<file path="src/rtl/bank_reg_pkg.sv">
// rtl/bank_reg_pkg.sv - shared defaults and types for the scoreboarded register bank
package bank_reg_pkg;

   localparam int DEF_DATA_W = 32;
   localparam int DEF_ADDR_W = 5;
   localparam int DEF_NREGS  = 32;
   localparam int REG_ZERO   = 0;

   typedef logic [DEF_ADDR_W-1:0] reg_addr_t;

endpackage

</file>
<file path="src/rtl/bank_reg_rdport.sv">
// rtl/bank_reg_rdport.sv - one combinational read port with zero/range masking and busy lookup
// Optional BANKREG_BYPASS_EN adds the same-cycle writeback bypass.
module bank_reg_rdport
   import bank_reg_pkg::*;
#(
   parameter int DATA_W = DEF_DATA_W,
   parameter int ADDR_W = DEF_ADDR_W,
   parameter int NREGS  = DEF_NREGS
) (
   input  logic [NREGS*DATA_W-1:0] regs_flat,
   input  logic [NREGS-1:0]        pending,
`ifdef BANKREG_BYPASS_EN
   input  logic                    wr_valid,
   input  logic [ADDR_W-1:0]       wr_addr,
   input  logic [DATA_W-1:0]       wr_data,
   input  logic                    rsv_valid,
   input  logic [ADDR_W-1:0]       rsv_addr,
`endif
   input  logic [ADDR_W-1:0]       rd_addr,
   output logic [DATA_W-1:0]       rd_data,
   output logic                    rd_busy
);

   localparam int              IDX_W = (NREGS > 1) ? $clog2(NREGS) : 1;
   localparam logic [ADDR_W:0] LIMIT = (ADDR_W+1)'(NREGS);

   logic             in_range;
   logic [IDX_W-1:0] idx;

   assign in_range = ({1'b0, rd_addr} < LIMIT) && (rd_addr != ADDR_W'(REG_ZERO));
   assign idx      = rd_addr[IDX_W-1:0];

   always_comb begin
      rd_data = '0;
      rd_busy = 1'b0;
      if (in_range) begin
         rd_data = regs_flat[idx*DATA_W +: DATA_W];
         rd_busy = pending[idx];
`ifdef BANKREG_BYPASS_EN
         // wr_valid already implies a nonzero in-range target, so a match implies in_range
         if (wr_valid && (wr_addr == rd_addr)) begin
            rd_data = wr_data;
            if (!(rsv_valid && (rsv_addr == rd_addr)))
               rd_busy = 1'b0;
         end
`endif
      end
   end

endmodule

</file>
<file path="src/rtl/bank_reg_scb.sv">
// rtl/bank_reg_scb.sv - register bank with two read ports, one write port and pending scoreboard
// Optional BANKREG_BYPASS_EN enables write-to-read bypass in both read ports.
module bank_reg_scb
   import bank_reg_pkg::*;
#(
   parameter int DATA_W = DEF_DATA_W,
   parameter int ADDR_W = DEF_ADDR_W,
   parameter int NREGS  = DEF_NREGS
) (
   input  logic              clk,
   input  logic              rst_n,
   input  logic              wr_en,
   input  logic [ADDR_W-1:0] wr_addr,
   input  logic [DATA_W-1:0] wr_data,
   input  logic [ADDR_W-1:0] rd_addr1,
   input  logic [ADDR_W-1:0] rd_addr2,
   output logic [DATA_W-1:0] rd_data1,
   output logic [DATA_W-1:0] rd_data2,
   output logic              rd_busy1,
   output logic              rd_busy2,
   input  logic              rsv_en,
   input  logic [ADDR_W-1:0] rsv_addr,
   output logic              all_idle
);

   localparam int              IDX_W = (NREGS > 1) ? $clog2(NREGS) : 1;
   localparam logic [ADDR_W:0] LIMIT = (ADDR_W+1)'(NREGS);

   logic [DATA_W-1:0]       regs_q [NREGS];
   logic [NREGS-1:0]        pending_q;
   logic [NREGS-1:0]        pending_d;
   logic [NREGS*DATA_W-1:0] regs_flat;

   logic             wr_valid;
   logic             rsv_valid;
   logic [IDX_W-1:0] wr_idx;
   logic [IDX_W-1:0] rsv_idx;

   // Qualifying with rst_n keeps the bypass from leaking data while reset is held
   assign wr_valid  = rst_n && wr_en && ({1'b0, wr_addr} < LIMIT)
                      && (wr_addr != ADDR_W'(REG_ZERO));
   assign rsv_valid = rst_n && rsv_en && ({1'b0, rsv_addr} < LIMIT)
                      && (rsv_addr != ADDR_W'(REG_ZERO));
   assign wr_idx    = wr_addr[IDX_W-1:0];
   assign rsv_idx   = rsv_addr[IDX_W-1:0];

   // Reserve is applied after the clear so a new producer supersedes the retiring one
   always_comb begin
      pending_d = pending_q;
      if (wr_valid)
         pending_d[wr_idx] = 1'b0;
      if (rsv_valid)
         pending_d[rsv_idx] = 1'b1;
   end

   always_ff @(posedge clk or negedge rst_n) begin
      if (!rst_n) begin
         for (int i = 0; i < NREGS; i++)
            regs_q[i] <= '0;
         pending_q <= '0;
      end else begin
         if (wr_valid)
            regs_q[wr_idx] <= wr_data;
         pending_q <= pending_d;
      end
   end

   for (genvar g = 0; g < NREGS; g++) begin : g_flat
      assign regs_flat[g*DATA_W +: DATA_W] = regs_q[g];
   end

   assign all_idle = ~|pending_q;

   bank_reg_rdport #(.DATA_W(DATA_W), .ADDR_W(ADDR_W), .NREGS(NREGS)) u_rdport1 (
      .regs_flat (regs_flat),
      .pending   (pending_q),
`ifdef BANKREG_BYPASS_EN
      .wr_valid  (wr_valid),
      .wr_addr   (wr_addr),
      .wr_data   (wr_data),
      .rsv_valid (rsv_valid),
      .rsv_addr  (rsv_addr),
`endif
      .rd_addr   (rd_addr1),
      .rd_data   (rd_data1),
      .rd_busy   (rd_busy1)
   );

   bank_reg_rdport #(.DATA_W(DATA_W), .ADDR_W(ADDR_W), .NREGS(NREGS)) u_rdport2 (
      .regs_flat (regs_flat),
      .pending   (pending_q),
`ifdef BANKREG_BYPASS_EN
      .wr_valid  (wr_valid),
      .wr_addr   (wr_addr),
      .wr_data   (wr_data),
      .rsv_valid (rsv_valid),
      .rsv_addr  (rsv_addr),
`endif
      .rd_addr   (rd_addr2),
      .rd_data   (rd_data2),
      .rd_busy   (rd_busy2)
   );

endmodule
</file>
<file path="config.mk">
export PLATFORM = asap7
export DESIGN_NAME = bank_reg_scb
export DESIGN_NICKNAME = d
export VERILOG_FILES = /design/src/rtl/bank_reg_pkg.sv /design/src/rtl/bank_reg_rdport.sv /design/src/rtl/bank_reg_scb.sv
export SDC_FILE = /design/constraint.sdc
export NUM_CORES = 2
export LEC_CHECK = 0
export ABC_CLOCK_PERIOD_IN_PS = 1210
export BUFFER_PORTS_ARGS = -buffer_cell BUFx4_ASAP7_75t_R
export CORE_MARGIN = 1.5
export CORE_UTILIZATION = 41
export CORNER = WC
export CTS_CLUSTER_DIAMETER = 25
export DETAILED_ROUTE_END_ITERATION = 12
export HOLD_SLACK_MARGIN = 10.0
export PLACE_DENSITY = 0.55
export SLEW_MARGIN = 0
export SYNTH_ARGS = -nofsm -noshare
export SYNTH_HDL_FRONTEND = slang
export SYNTH_SLANG_ARGS = --single-unit
</file>
<file path="constraint.sdc">
# times in ps, capacitances in fF
create_clock -name clk -period 1210 [get_ports clk]
set_input_delay 363 -clock clk [delete_from_list [all_inputs] [get_ports clk]]
set_output_delay 363 -clock clk [all_outputs]
set_load 0.5 [all_outputs]
</file>
Word-level counts from Yosys, hierarchy flattened:

Index checks and enable logic that the tools add are counted.

* bits of input ports: 56
* flip-flop bits (word level): 1056
* logic and storage cells: 77
* output and inout port bits: 67

* bitwise logic cells: 4
* multiplexer cells: 17
* reduce and logical (&&, ||, !) cells: 13
* shift-type cells: 2
* order comparisons: 8

Operators by type and width (count)
* $shiftx A1024 B11 Y32: 2
* $bwmux W1024: 1
* $demux W32 S5: 1
* $mux W32: 5
* $and A32 B32 Y32: 1
* $not A32 Y32: 1
* $or A32 B32 Y32: 1
* $reduce_or A32 Y1: 1
* $lt A5 B6 Y1 const B: 4
* $reduce_bool A5 Y1: 4
* $bmux W1 S5: 2
* $demux W1 S5: 2
* $ge A5 B1 Y1 const B: 2
* $logic_and A1 B1 Y1: 7
* $ge A6 B6 Y1 const B: 1
* $lt A6 B1 Y1 const B: 1
* $mux W1: 6
* $not A5 Y6: 1
* $logic_not A1 Y1: 1

Depth between registers and ports, before layout:

* word-level depth: 9
* mapped depth: 9
* mapped depth without buffers: 5

By module:

From an unflattened synthesis, not the netlist that was laid out.

* cell total of the unflattened synthesis: 8989
* area total of the unflattened synthesis: 1040.429 µm²

By module, submodules not included
* bank_reg_scb: area each 651.143 µm², cells an instance 4501, sequential area each 387.799 µm², times used 1
* bank_reg_rdport: area each 194.643 µm², cells an instance 2244, sequential area each 0.000 µm², times used 2

Worst setup path before layout:

OpenSTA, ideal clock, no wires.

* kind: input port to output port
* start: in rd_addr1[2]
* end: out rd_data1[7]
* path slack: 160.9 ps
* arrival: 686.1 ps
* data required time: 847.0 ps
* path buffers: 4
* cell stages on the path: 8
* cell sequence: BUFx3 > INVx1 > BUFx2 > BUFx2 > AOI211x1 > OR3x1 > OA211x2 > BUFx6f

* longest elaborated chain between the ends: 2
* elaborated cells on any way between the ends: 3
* those cells by class: shift (1); mux (1); reduce/logical (1)

Ends and longest elaborated chain
* start: declaration: line bank_reg_scb.sv:15 `input logic [ADDR_W-1:0] rd_addr1,`
* $shiftx A1024 B11 Y32 / $reduce_bool A5 Y1 (equally long branches): line bank_reg_rdport.sv:37, bank_reg_rdport.sv:30
* $mux W32 *: line bank_reg_rdport.sv:36 `if (in_range) begin`
* end: declaration: line bank_reg_scb.sv:17 `output logic [DATA_W-1:0] rd_data1,`

Mark *: on every way between the ends. The rest lies on a longest branch, timed or not.

Worst setup path in the final report:

* start: in rd_addr2[1]
* end: out rd_data2[15]

* longest elaborated chain between the ends: 2
* elaborated cells on any way between the ends: 3
* those cells by class: shift (1); mux (1); reduce/logical (1)

Ends and longest elaborated chain
* start: declaration: line bank_reg_scb.sv:16 `input logic [ADDR_W-1:0] rd_addr2,`
* $shiftx A1024 B11 Y32 / $reduce_bool A5 Y1 (equally long branches): line bank_reg_rdport.sv:37, bank_reg_rdport.sv:30
* $mux W32 *: line bank_reg_rdport.sv:36
* end: declaration: line bank_reg_scb.sv:18 `output logic [DATA_W-1:0] rd_data2,`

Marks and branches as above.

==> results.sh <==
export IMPL_die_area_um2=2620
export IMPL_r2r_end="regs_flat[73]"
export IMPL_hold_path_class="reg2reg"
export IMPL_final_layout_size_suffix_gt1_frac=0.240
export IMPL_crit_start="rd_addr2[1]"
export IMPL_place_area_um2=994
export IMPL_port_buffers=122
export IMPL_gp_congestion=0.599
export IMPL_cts_buffers=67
export IMPL_status="finished, final reports clean"
export IMPL_core_area_um2=2300
export IMPL_synth_cell_types=36
export IMPL_end_kind="primary output"
export IMPL_cts_setup_buffers=0
export IMPL_power_leakage_nw=9390
export IMPL_dr_wl_m3_um=15200
export IMPL_required_ps=847
export IMPL_worst_ep_arrival_time_ps=844
export IMPL_critical_path_class="in2out"
export IMPL_reg2regPathDepth=3
export IMPL_m2Wirelength_um=11800
export IMPL_clk_pin_slew_ps=21
export IMPL_synth_area_per_cell_um2=0.133
export IMPL_yosysWarnings=1
export IMPL_clockRootBuffer="BUFx16f"
export IMPL_r2r_start="regs_flat[73]"
export IMPL_synth_cells=7126
export IMPL_fin_nets=7974
export IMPL_grt_pass1_wl_um=43800
export IMPL_mappedNetlistArea_um2=950
export IMPL_rows=177
export IMPL_h_tree_depth=3
export IMPL_hpwlAfterDp_um=20600
export IMPL_routedWlPerCell_um=3.80
export IMPL_layout_commonest_cell="AO21x1"
export IMPL_syn_to_final_growth_pct=8.57
export IMPL_finalHoldViolCount=0
export IMPL_cp_cell_sequence="BUFx12 -> BUFx6f -> OA211x2 -> OR3x1 -> AO31x2 -> OA222x2 -> BUFx4"
export IMPL_fillers=11700
export IMPL_cap_violations=0
export IMPL_drt_antenna_violating_nets=0
export IMPL_diodes=0
export IMPL_min_to="pending_q[24]"
export IMPL_relSlewSlack=0.125
export IMPL_power_density_nw_per_um2=2530
export IMPL_wl_m4_um=4330
export IMPL_tns_ps=0
export IMPL_totalWireLength_um=31900
export IMPL_drc_errors=0
export IMPL_final_cell_area_um2=1030
export IMPL_holdPathStages=1
export IMPL_mostFrequentLayoutCells="AO21x1, DFFASRHQNx1, TIEHIx1"
export IMPL_path_max_fanout=69
export IMPL_synth_top_cell_by_area="DFFASRHQNx1"
export IMPL_initial_core_util=0.413
export IMPL_synth_area_leaders="DFFASRHQNx1, AO21x1, NOR2x1, OA211x2, NAND2x1"
export IMPL_routed_via_count=76000
export IMPL_hp_start="pending_q[24]"
export IMPL_grt_pass1_vias=61400
export IMPL_synth_seq_cells=1023
export IMPL_slowest_stage="OA211x2"
export IMPL_max_clock_freq_ghz=0.829
export IMPL_fin_crit_ps=1207
export IMPL_ir_worst_vdd_v=0.00189
export IMPL_firstDrtPassIters=5
export IMPL_clk_latency_ps=133
export IMPL_grt_util_all_layers=0.141
export IMPL_fin_crit_sh=0.997
export IMPL_finalSetupViolCount=0
export IMPL_ios=123
export IMPL_clk_path_buf_depth=3
export IMPL_skew_ps=0
export IMPL_seq_area_frac_synth=0.408
export IMPL_vias_per_cell=9.03
export IMPL_cp_start_kind="primary input"
export IMPL_cts_tree="built"
export IMPL_grt_max_degree=78
export IMPL_multi_input_area_um2=480
export IMPL_slowest_delay_ps=124
export IMPL_fin_util=0.449
export IMPL_cts_sinks=1023
export IMPL_dieHeight_um=51.1
export IMPL_synth_top_area_share=0.408
export IMPL_rsz0062_at_grt="no"
export IMPL_tightest_slew_ps=280
export IMPL_drv_slew=0
export IMPL_grt_overflow=0
export IMPL_r2r_setup_slack_ps=996
export IMPL_seq_area_um2=388
export IMPL_die_x_um=51.1
export IMPL_holdWs_ps=91.5
export IMPL_drtIter0Drc=2533
layer usage:
metal / part of all wire / up-vias / global-route usage
M1: - / 24900 / -
M2: 0.37 / 44500 / 0.349
M3: 0.48 / 6112 / 0.281
M4: 0.14 / 454 / 0.0401
M5: 0.020 / 0 / 0.0200
M6: 0 / 0 / 0
M7: 0 / - / 0
worst max-delay path by stage:
stage | cells after the start | slack [ps] | end
after detailed placement | 9 | 29 | rd_data1[5]
after floorplan | 8 | 161 | rd_data1[7]
final | 7 | 3 | rd_data2[15]
after global placement | 9 | 28 | rd_data1[5]
after CTS | 9 | 28 | rd_data1[5]
after global routing | 9 | 2 | rd_data1[7]
flip-flops by register name (all words and copies together), names as in the netlist:
name / count
pending_q: 31
regs_flat: 992
cells by family after synthesis:
logic type             after synthesis  share of synthesized area
buffers and inverters             1236                     0.0871
DFF                               1023                      0.408
and+or+nand+nor                   2391                      0.221
AOI/OAI and AO/OA                 2475                      0.284
other                                1                  0.0000460
cell type report:
class	count	share of cell area
clock buffers	99	0.0329
clock inverters	23	0.00288
inverters	492	0.0216
multi-input cells	4866	0.465
flip-flops and latches	1023	0.376
well taps	443	0.0125
tie cells	1023	0.0434
repair buffers	445	0.0459
critical path, delay by kind of cell:
kind            cells  cell delay, ps
compound gates      3             202
buf+inv             3             135
simple gates        1              52
report_power, final:
group,switching (mW),internal [mW]
clock network,0.312,0.499
logic,0.326,0.396
registers,0.151,0.916
cells in the mapped netlist:
| cell type | count |
|---|---|
| AND3x1 | 61 |
| AOI21x1 | 22 |
| AO221x1 | 132 |
| AND2x2 | 324 |
| DFFASRHQNx1 | 1023 |
| AO21x1 | 1235 |
| INVx3 | 1 |
| AOI221x1 | 19 |
| BUFx3 | 122 |
| OA22x2 | 10 |
| OA211x2 | 664 |
| BUFx6f | 46 |
| OAI22x1 | 70 |
| AO32x1 | 24 |
| AO31x2 | 33 |
| NAND2x1 | 669 |
| AND2x4 | 1 |
| TIEHIx1 | 1 |
| INVx2 | 3 |
| OA31x2 | 32 |
| AND4x1 | 7 |
| OAI21x1 | 33 |
| OA222x2 | 45 |
| OA21x2 | 120 |
| NOR2x1 | 931 |
| AOI211x1 | 22 |
| OR4x1 | 15 |
| BUFx12f | 7 |
| AOI22x1 | 14 |
| INVx1 | 488 |
| AND5x1 | 3 |
| BUFx4f | 11 |
| OR3x1 | 274 |
| OR5x1 | 1 |
| BUFx2 | 558 |
| OR2x2 | 105 |
what timing repair did:
action	CTS	global route
gates resized for setup	0	9
hold buffers	0	0
endpoints found under the hold margin	0	0
setup endpoints to repair	0	1
stage by stage:
stage	instances	total power, mW	worst slack [ps]
3_3_place_gp	8291	1.79	28.5
4_1_cts	8413	2.60	28.3
6_report	8414	2.61	3.44
5_1_grt	8414	2.68	2.16
3_5_place_dp	8291	1.80	29.4
2_1_floorplan	8148	1.68	161
Note: power is estimated with default switching activity, not from simulation.
